===== src/rtl/led_breather.sv =====
// led_breather: ramps an LED up and down through a PWM duty cycle so that an
// on/off request produces a smooth "breathing" LED instead of hard switching.
// Optional square-law brightness mapping is enabled with the macro
// LED_BREATHER_GAMMA_EN; without it the duty level equals the linear level.
module led_breather #(
    parameter int PWM_BITS    = 8,
    parameter int STEP_CYCLES = 4096
) (
    input  logic                i_clk,
    input  logic                i_reset,
    input  logic                i_led,
    output logic                o_pwm,
    output logic [PWM_BITS-1:0] o_level,
    output logic                o_busy
);

    localparam int TMR_W = (STEP_CYCLES > 1) ? $clog2(STEP_CYCLES) : 1;
    localparam logic [PWM_BITS-1:0] LVL_FULL_C = {PWM_BITS{1'b1}};
    localparam logic [PWM_BITS-1:0] LVL_ZERO_C = {PWM_BITS{1'b0}};
    localparam logic [PWM_BITS-1:0] LVL_ONE_C  = {{(PWM_BITS-1){1'b0}}, 1'b1};
    localparam logic [TMR_W-1:0]    TMR_LAST_C = TMR_W'(STEP_CYCLES - 1);
    localparam logic [TMR_W-1:0]    TMR_ONE_C  = {{(TMR_W-1){1'b0}}, 1'b1};

    typedef enum logic [1:0] {
        ST_OFF  = 2'd0,
        ST_RISE = 2'd1,
        ST_ON   = 2'd2,
        ST_FALL = 2'd3
    } state_t;

    state_t              state_r;
    logic                req_r;
    logic                busy_r;
    logic                pwm_r;
    logic [PWM_BITS-1:0] level_r;
    logic [PWM_BITS-1:0] pwm_cnt_r;
    logic [TMR_W-1:0]    timer_r;
    logic                step_s;
    logic [PWM_BITS-1:0] duty_s;

    assign step_s = (timer_r == TMR_LAST_C);

`ifdef LED_BREATHER_GAMMA_EN
    logic [2*PWM_BITS-1:0] level_sq_s;

    // Square-law mapping: keep the upper half of level*level as the duty.
    always_comb begin
        level_sq_s = {{PWM_BITS{1'b0}}, level_r} * {{PWM_BITS{1'b0}}, level_r};
        duty_s     = level_sq_s[2*PWM_BITS-1:PWM_BITS];
    end
`else
    // Linear mapping: duty follows the brightness level directly.
    always_comb begin
        duty_s = level_r;
    end
`endif

    // Capture the request once; all state decisions use this registered copy.
    always_ff @(posedge i_clk or posedge i_reset) begin
        if (i_reset) begin
            req_r <= 1'b0;
        end else begin
            req_r <= i_led;
        end
    end

    // Free-running PWM counter plus registered compare against the duty level.
    always_ff @(posedge i_clk or posedge i_reset) begin
        if (i_reset) begin
            pwm_cnt_r <= LVL_ZERO_C;
            pwm_r     <= 1'b0;
        end else begin
            pwm_cnt_r <= pwm_cnt_r + LVL_ONE_C;
            pwm_r     <= (pwm_cnt_r < duty_s);
        end
    end

    // Free-running step timer; the last count is the brightness step strobe.
    always_ff @(posedge i_clk or posedge i_reset) begin
        if (i_reset) begin
            timer_r <= {TMR_W{1'b0}};
        end else if (step_s) begin
            timer_r <= {TMR_W{1'b0}};
        end else begin
            timer_r <= timer_r + TMR_ONE_C;
        end
    end

    // Ramp FSM: a direction change always wins over a coincident step, and
    // the level saturates at both ends (an end already reached settles at once).
    always_ff @(posedge i_clk or posedge i_reset) begin
        if (i_reset) begin
            state_r <= ST_OFF;
            level_r <= LVL_ZERO_C;
            busy_r  <= 1'b0;
        end else begin
            case (state_r)
                ST_OFF: begin
                    level_r <= LVL_ZERO_C;
                    if (req_r) begin
                        state_r <= ST_RISE;
                        busy_r  <= 1'b1;
                    end else begin
                        busy_r  <= 1'b0;
                    end
                end
                ST_RISE: begin
                    if (!req_r) begin
                        state_r <= ST_FALL;
                        busy_r  <= 1'b1;
                    end else if (level_r == LVL_FULL_C) begin
                        state_r <= ST_ON;
                        busy_r  <= 1'b0;
                    end else if (step_s) begin
                        level_r <= level_r + LVL_ONE_C;
                        if ((level_r + LVL_ONE_C) == LVL_FULL_C) begin
                            state_r <= ST_ON;
                            busy_r  <= 1'b0;
                        end else begin
                            busy_r  <= 1'b1;
                        end
                    end else begin
                        busy_r  <= 1'b1;
                    end
                end
                ST_ON: begin
                    level_r <= LVL_FULL_C;
                    if (!req_r) begin
                        state_r <= ST_FALL;
                        busy_r  <= 1'b1;
                    end else begin
                        busy_r  <= 1'b0;
                    end
                end
                ST_FALL: begin
                    if (req_r) begin
                        state_r <= ST_RISE;
                        busy_r  <= 1'b1;
                    end else if (level_r == LVL_ZERO_C) begin
                        state_r <= ST_OFF;
                        busy_r  <= 1'b0;
                    end else if (step_s) begin
                        level_r <= level_r - LVL_ONE_C;
                        if ((level_r - LVL_ONE_C) == LVL_ZERO_C) begin
                            state_r <= ST_OFF;
                            busy_r  <= 1'b0;
                        end else begin
                            busy_r  <= 1'b1;
                        end
                    end else begin
                        busy_r  <= 1'b1;
                    end
                end
                default: begin
                    state_r <= ST_OFF;
                    level_r <= LVL_ZERO_C;
                    busy_r  <= 1'b0;
                end
            endcase
        end
    end

    assign o_pwm   = pwm_r;
    assign o_level = level_r;
    assign o_busy  = busy_r;

endmodule


===== config.mk =====
export PLATFORM = asap7
export DESIGN_NAME = led_breather
export DESIGN_NICKNAME = d
export VERILOG_FILES = /design/src/rtl/led_breather.sv
export SDC_FILE = /design/constraint.sdc
export NUM_CORES = 1
export LEC_CHECK = 0
export BUFFER_PORTS_ARGS = -buffer_cell BUFx3_ASAP7_75t_R
export CORE_UTILIZATION = 38
export CORNER = WC
export DETAILED_ROUTE_END_ITERATION = 6
export PLACE_DENSITY_LB_ADDON = 0.25
export REMOVE_ABC_BUFFERS = 1
export SYNTH_ARGS = -nofsm -noshare
export SYNTH_HDL_FRONTEND = slang
export SYNTH_SLANG_ARGS = --single-unit

===== constraint.sdc =====
# times in ps, capacitances in fF
create_clock -name i_clk -period 840 [get_ports i_clk]
set_input_delay 42 -clock i_clk [delete_from_list [all_inputs] [get_ports i_clk]]
set_output_delay 42 -clock i_clk [all_outputs]
set_load 1 [all_outputs]

==> impl_metrics.yaml, run 1 <==
clocking:
  cts.path.max_buffers: 2
  numCtsBuffers: 5
  clock-sinks: 33
  clk_latency_ps: 79
  clkTransAtPathRegs_ps: 51
  cts-root-buf: "BUFx2"
  post-cts-setup-buffer-count: 0
  cts-htree-levels: 2
  cts_tree: "built"
synth:
  synth_top_area_share_pct: 40.2
  synthArstFlopShare_pct: 100
  netlist-cell-type-count: 40
  yosys.area.top_type: "DFFASRHQNx1"
  syn_area_um2: 31.1
  syn_inst: 215
  synth-main-ff-cell: "DFFASRHQNx1"
  synth_seq_cells: 33
  yosysWarnings: 1
  ys_top_cells_by_area: "DFFASRHQNx1 40%, XOR2x2 5.7%, NAND2x1 3.9%"
  yosysSeqAreaShare_pct: 40.2
  syn_area_per_cell_um2: 0.145
critical_path:
  crit_fanout: 19
  cp_data_arrival_time_ps: 600
  crit_buf_inv: 2
  cp-start-kind: "flop"
  worstPathCellList: "BUFx2, INVx1, NAND2x1, OA211x2, AOI211x1, NOR2x1, XNOR2x2"
  cpPeakStageDelay_ps: 102
  cp-end-kind: "flop"
  r2r_start: "state_r[1]$_DFFE_PP0P_"
  critPathLaunch: "state_r[1]$_DFFE_PP0P_"
  cp_data_required_time_ps: 899
  slowest_stage: "INVx1"
  crit_family: "buffers and inverters"
  criticalPathCategory: "flop to flop"
route:
  drt.antenna.violating_nets: 0
  first_pass_iters: 2
  wl_per_cell_um: 1.65
  drc: 0
  drt_wl_total_um: 530
  drtIter0Drc: 87
  vias_per_cell: 6.62
  vias: 2125
power_and_ir_drop:
  pwr-share-comb_pct: 52.8
  power_mw: 0.156
  ir_worst_vdd_mv: 1.20
  swShare_pct: 43.7
  p_switching_mw: 0.0681
  p_int_mw: 0.0876
  seq_power_share_pct: 33.1
  pwr-share-clk_pct: 14.1
  powerDensity_nw_per_um2: 4440
  leakage_nw: 337
final_layout:
  final_nets: 257
  area_growth_pct: 13.0
  fin_area_um2: 35.1
  layout_common_cells: "33 x DFFASRHQNx1, 33 x TIEHIx1, 15 x INVx1"
  drive_gt1_share_pct: 30.6
  antenna_cells: 0
hold_path:
  min_from: "i_led"
  hp-class: "input pin to flop"
sta:
  rsz0062_at_grt: "false"
  min_period_over_period_pct: 64.5
  finalSetupViolations: 0
  relSlewSlack_pct: 30.9
  drv_slew: 0
  worst_pin_slew_ps: 221
  fin_worst_skew_ps: 7.09
  timing.setup.tns_ps: 0
  min_period_ps: 541
  hold_viol: 0
  max_freq_ghz: 1.85
place:
  io_buffers: 12
  hpwl_um: 369
  post_dp_cell_area_um2: 34.3
  gp_congestion: 0.522
floorplan:
  pin_count: 13
  die_x_um: 11.0
  initial_core_util_pct: 38.7
  die_area_um2: 122
  core-area_um2: 80.4
  row_count: 33
  dieHeight_um: 11.0
grt:
  grt_util_all_layers_pct: 5.53
  gr-total-overflow: 0
  grt_pass1_vias: 2006
  grt_pass1_wl_um: 889
  grt_max_degree: 34
run_status:
  outcome: "finished clean"
run:
  drv_cap: 0
==> repair_timing <==
| action | in CTS | in global routing |
|---|---|---|
| gates resized for setup | 0 | 0 |
| hold buffers | 2 | 0 |
| endpoints found under the hold margin | 1 | 0 |
==> path summary, 6_finish.rpt <==
| kind | to | slack [ps] | depth (start not counted) |
|---|---|---|---|
| setup reg to reg | state_r[1]$_DFFE_PP0P_ | 299 | 7 |
| hold reg to reg | timer_r[0]$_DFF_PP0_ | 91 | 0 |
| min in group asynchronous | o_level[5]$_DFFE_PP0P_ | 8 | 2 |
| max in group asynchronous | o_level[0]$_DFFE_PP0P_ | 781 | 2 |
| hold / removal | req_r$_DFF_PP0_ | 6 | 3 |
| setup / recovery | state_r[1]$_DFFE_PP0P_ | 299 | 7 |
==> state kept, by name, indices dropped and copies added (netlist names) <==
signal,cells
o_pwm,1
req_r,1
pwm_cnt_r,8
o_level,8
state_r,2
o_busy,1
timer_r,12
==> synth_stat cells, types with 4 or more instances <==
cell,n
OR3x1,13
XOR2x2,11
AOI21x1,4
NOR2x1,7
OAI21x1,9
AND4x1,6
AO32x1,5
AND2x2,11
AO21x1,13
BUFx2,12
AND3x1,5
DFFASRHQNx1,33
NAND2x1,14
INVx1,16
OA211x2,8
OR2x2,7
OA21x2,5
==> per-layer routing <==
metal,GRT usage [%],vias up,wire length [um]
M6,0,0,0
M7,0,-,0
M2,12.7,1208,218
M4,1.71,16,32
M5,1.71,0,13
M3,11.0,89,265
M1,-,812,-
==> cells by family after synthesis <==
group	synth area share (%)
XOR/XNOR	6.71
flip-flops	40.2
other	0.141
adder cells (fa/ha/maj)	0.422
AND/OR/NAND/NOR	23.1
AO/OA/AOI/OAI	22.9
buffers and inverters	6.47
==> final cells by class <==
class / count / area, um^2
Fill cell: 419 / 45.2
Clock inverter: 2 / 0.160
Clock buffer: 6 / 0.539
Timing Repair Buffer: 15 / 1.27
Multi-Input combinational cell: 149 / 16.5
Inverter: 17 / 0.773
Tap cell: 66 / 1.92
Sequential cell: 33 / 12.5
Tie cell: 33 / 1.44
==> power groups by stage <==
stage | Combinational, mW | Sequential [mW] | Clock (mW)
after floorplan | 0.0646 | 0.0527 | 0
after global placement | 0.0821 | 0.0524 | 0
after detailed placement | 0.0819 | 0.0523 | 0
after CTS | 0.0824 | 0.0514 | 0.0224
after global routing | 0.0862 | 0.0524 | 0.0237
final | 0.0824 | 0.0516 | 0.0221
==> worst min-delay path, stage by stage <==
cell   delay, ps
BUFx2         23
BUFx3         24
BUFx2         27
==> per-stage QoR <==
stage / util, % / cells / setup WS (ps) / hold slack [ps]
floorplan: - / 232 / 306 / 23.1
global placement: 42.7 / 311 / 309 / 47.2
detailed placement: 42.7 / 311 / 309 / 47.0
CTS: 43.7 / 321 / 303 / 4.67
global route: 43.7 / 321 / 283 / 1.33
finish: 43.7 / 321 / 299 / 5.66
Note: power is estimated with default switching activity, not from simulation.
==> run 2: changes to the inputs <==
clock period = 480 ps   (was 840 ps; I/O delays follow)
==> run 2 against run 1 <==
Die area unchanged. Combinational power up 110%. Via count up 4.4%. Non-clock buffer count is 20 higher. Clock-buffer cell count up 1. Critical endpoint is now o_level[2]$_DFFE_PP0P_.
==> impl_metrics.yaml, run 2 (same netlist as run 1, synthesis figures left out) <==
final_layout:
  antenna_cells: 0
  max_flop_register: "timer_r"
  utilization_pct: 45.9
  fillCellCount: 440
  largest_reg_flops: 12
  seqCellArea_um2: 12.5
  fin_area_um2: 36.8
  multi_input_area_um2: 16.5
  final_nets: 277
  fin_cells: 341
  area_growth_pct: 18.5
  layout_common_cells: "33 x DFFASRHQNx1, 33 x TIEHIx1, 26 x BUFx2"
  drive_gt1_share_pct: 35.6
critical_path:
  cp_data_arrival_time_ps: 515
  cp_data_required_time_ps: 529
  crit_fanout: 13
  cp-start-kind: "flop"
  cp-end-kind: "flop"
  criticalPathCategory: "flop to flop"
place:
  io_buffers: 12
  dp_cells: 329
  gp_congestion: 0.545
  post_dp_cell_area_um2: 35.7
  hpwl_um: 427
sta:
  hold_viol: 0
  fin_worst_skew_ps: 9.02
  min_period_ps: 466
  finalSetupViolations: 0
  min_period_over_period_pct: 97.1
  relSlewSlack_pct: 30.9
  worst_pin_slew_ps: 221
  max_freq_ghz: 2.14
  rsz0062_at_grt: "false"
  timing.setup.tns_ps: 0
  drv_slew: 0
clocking:
  clkTransAtPathRegs_ps: 54
  numCtsBuffers: 5
  clk_latency_ps: 80
  cts.path.max_buffers: 2
  cts_resized: 0
  cts-root-buf: "BUFx2"
  post-cts-setup-buffer-count: 0
  cts_tree: "built"
  clock-sinks: 33
  cts-htree-levels: 2
  hold_buffers: 4
route:
  drt_wl_total_um: 581
  vias: 2218
  drt.antenna.violating_nets: 0
  drc: 0
  vias_per_cell: 6.50
  drtIter0Drc: 66
  first_pass_iters: 3
  wl_per_cell_um: 1.70
power_and_ir_drop:
  power_mw: 0.295
  powerDensity_nw_per_um2: 8000
  ir_worst_vdd_mv: 2.02
  leakage_nw: 368
floorplan:
  core-area_um2: 80.4
  die_area_um2: 122
  die_x_um: 11.0
  dieHeight_um: 11.0
  initial_core_util_pct: 38.7
  pin_count: 13
  row_count: 33
grt:
  grt_pass1_wl_um: 968
  grt_max_degree: 34
  grt_pass1_vias: 2082
  gr-total-overflow: 0
  grt_util_all_layers_pct: 6.11
run:
  drv_cap: 0
hold_path:
  hp-class: "input pin to asynchronous set/reset pin"
run_status:
  outcome: "finished clean"
[run 2: changes by cell type in the layout (fill, tap and decap cells not counted)]
| cell | change |
|---|---|
| INVx3 | -1 |
| BUFx8 | -1 |
| BUFx6f | +1 |
| BUFx10 | +2 |
| BUFx3 | +1 |
| BUFx2 | +18 |
[run 2: cell type report]
class                           instances  share of cell area (%)
Sequential cell                        33                    34.0
Inverter                               17                    2.10
Clock inverter                          1                   0.237
Tie cell                               33                    3.92
Clock buffer                            7                    2.10
Multi-Input combinational cell        149                    44.8
Timing Repair Buffer                   35                    7.64
Tap cell                               66                    5.22
[run 2: where the power goes]
group          internal, mW  total (mW)  switching (mW)
logic                0.0826       0.170          0.0868
clock network        0.0229      0.0463          0.0234
registers            0.0650      0.0789          0.0138
[run 2: metrics by stage]
step           hold slack (ps)  setup WS (ps)
2_1_floorplan             5.14          -54.5
3_3_place_gp              29.0           26.7
3_5_place_dp              29.0           21.3
4_1_cts                   14.5           16.5
5_1_grt                   13.6           4.67
6_report                  15.6           13.7
[run 2: worst paths after layout]
check | startpoint | end | slack (ps) | cells after the start
max in group asynchronous | i_reset | o_level[1]$_DFFE_PP0P_ | 410 | 3
worst min-delay path | i_reset | timer_r[7]$_DFF_PP0_ | 16 | 3
worst max-delay path | o_level[1]$_DFFE_PP0P_ | o_level[2]$_DFFE_PP0P_ | 14 | 6
worst max register to register | o_level[1]$_DFFE_PP0P_ | o_level[2]$_DFFE_PP0P_ | 14 | 6
min in group i_clk | i_led | req_r$_DFF_PP0_ | 17 | 4
worst min register to register | pwm_cnt_r[0]$_DFF_PP0_ | pwm_cnt_r[0]$_DFF_PP0_ | 93 | 0
[run 2: routing by layer]
layer,vias up,global-route usage (%),wire length (um)
M2,1259,13.9,239
M6,0,0,0
M7,-,0,0
M3,92,12.2,284
M4,15,1.81,41
M5,0,1.84,15
M1,852,-,-
[run 2: worst max-delay path, cell delays in order (launching register included)]
cell         delay [ps]
DFFASRHQNx1         141
OR4x2                83
OA211x2              50
OR2x2                42
AND2x4               46
AO221x1              52
AOI221x1             22
==> run 3: changes to the inputs <==
PLACE_DENSITY = 0.57   (was unset)
PLACE_DENSITY_LB_ADDON = unset   (was 0.25)
==> run 3 against run 2 <==
Maximum frequency rose by 1.7%. Sequential power fell by 2.7%. Die area did not move. Flip-flop and latch count unchanged. Hold slack better by 1.4 ps. Register-to-register slack gained 8 ps. Critical path type unchanged. Largest cell class unchanged.
==> impl_metrics.yaml, run 3 (same netlist as run 1, synthesis figures left out) <==
run_status:
  outcome: "finished clean"
critical_path:
  reg2regPathDepth: 7
  cp-end-kind: "flop"
  slowest_stage: "DFFASRHQNx1"
  crit_fanout: 13
  worst-r2r-setup-slack_ps: 22
  cp_data_required_time_ps: 527
  cp_data_arrival_time_ps: 505
  worstPathCellList: "BUFx3, NAND2x1, OR5x1, AO31x2, AND2x4, AO221x1, AOI221x1"
  criticalPathCategory: "flop to flop"
  cp-start-kind: "flop"
  cpPeakStageDelay_ps: 126
run:
  drv_cap: 0
sta:
  hold_viol: 0
  drv_slew: 0
  fin_worst_skew_ps: 7.25
  min_period_ps: 458
  max_freq_ghz: 2.18
  relSlewSlack_pct: 30.1
  rsz0062_at_grt: "false"
  whs_ps: 17.0
  min_period_over_period_pct: 95.5
  finalSetupViolations: 0
  worst_pin_slew_ps: 224
final_layout:
  area_growth_pct: 19.5
  fin_area_um2: 37.1
  fin_cells: 344
  fillCellCount: 443
  antenna_cells: 0
  drive_gt1_share_pct: 36.3
  final_nets: 280
  max_flop_register: "timer_r"
  layout_common_cells: "33 x DFFASRHQNx1, 33 x TIEHIx1, 28 x BUFx2"
  largest_reg_flops: 12
clocking:
  cts-root-buf: "BUFx2"
  clock-sinks: 33
  cts-htree-levels: 2
  clk_latency_ps: 76
  cts.path.max_buffers: 2
  numCtsBuffers: 5
  clkTransAtPathRegs_ps: 50
  cts_tree: "built"
  cts_resized: 0
floorplan:
  core-area_um2: 80.4
  row_count: 33
  die_area_um2: 122
  initial_core_util_pct: 38.7
  dieHeight_um: 11.0
  pin_count: 13
  die_x_um: 11.0
route:
  drtIter0Drc: 69
  first_pass_iters: 2
  wl_per_cell_um: 1.67
  vias: 2214
  drt_wl_total_um: 574
  drt.antenna.violating_nets: 0
  vias_per_cell: 6.44
  drc: 0
power_and_ir_drop:
  ir_worst_vdd_mv: 2.51
  power_mw: 0.298
  leakage_nw: 374
  powerDensity_nw_per_um2: 8020
grt:
  grt_pass1_wl_um: 965
  grt_util_all_layers_pct: 6.02
  grt_pass1_vias: 2068
  gr-total-overflow: 0
  grt_max_degree: 34
place:
  io_buffers: 12
  post_dp_cell_area_um2: 35.9
  gp_congestion: 0.551
  dp_cells: 331
  hpwl_um: 423
hold_path:
  hp-class: "input pin to flop"
  whs_path_depth: 4
==> run 3: cell count changes in the layout (fill, tap and decap cells not counted) <==
cell	change
BUFx10	-1
INVx4	-1
BUFx2	+2
BUFx8	+2
BUFx3	+1
==> run 3: area by class of cell <==
| class | count | area (um^2) | share of cell area, % |
|---|---|---|---|
| inverter | 17 | 0.773 | 2.08 |
| multi-input combinational | 149 | 16.5 | 44.5 |
| sequential | 33 | 12.5 | 33.7 |
| tap | 66 | 1.92 | 5.18 |
| timing repair buffer | 38 | 3.05 | 8.21 |
| clock buffer | 8 | 0.919 | 2.47 |
| tie | 33 | 1.44 | 3.89 |
==> run 3: path summary, 6_finish.rpt <==
kind	endpoint	from
max	o_level[2]$_DFFE_PP0P_	o_level[1]$_DFFE_PP0P_
min	req_r$_DFF_PP0_	i_led
max reg2reg	o_level[2]$_DFFE_PP0P_	o_level[1]$_DFFE_PP0P_
min reg2reg	pwm_cnt_r[0]$_DFF_PP0_	pwm_cnt_r[0]$_DFF_PP0_
max in group asynchronous	pwm_cnt_r[7]$_DFF_PP0_	i_reset
min in group asynchronous	timer_r[7]$_DFF_PP0_	i_reset
==> run 3: through the flow <==
stage | worst slack (ps) | utilization, % | TNS (ps)
2_1_floorplan | -54.5 | - | -210
3_3_place_gp | 29.3 | 44.6 | 0
3_5_place_dp | 23.2 | 44.6 | 0
4_1_cts | 16.7 | 46.1 | 0
5_1_grt | 4.21 | 46.2 | 0
6_report | 21.6 | 46.2 | 0
==> run 3: power by group <==
group | internal (mW) | switching [mW]
clock | 0.0261 | 0.0214
combinational | 0.0840 | 0.0892
sequential | 0.0650 | 0.0117
==> run 3: worst max-delay path, delay by kind of cell (launching register included) <==
kind                   cells  cell delay, ps
AND/OR/NAND/NOR            3             135
flip-flops                 1             126
AO/OA/AOI/OAI              3             110
buffers and inverters      1              57
==> run 3: what timing repair did <==
| item | CTS | global route |
|---|---|---|
| hold buffers | 4 | 0 |
| setup buffers | 0 | 1 |
| setup endpoints to repair | 0 | 1 |
| endpoints found under the hold margin | 34 | 0 |
==> run 3: layer usage <==
layer,global-route usage [%],routed length [um],share of wire [%]
M3,12.0,288,50
M5,1.60,13,2.3
M2,14.1,239,42
M6,0,0,0
M7,0,0,0
M4,1.64,32,5.6
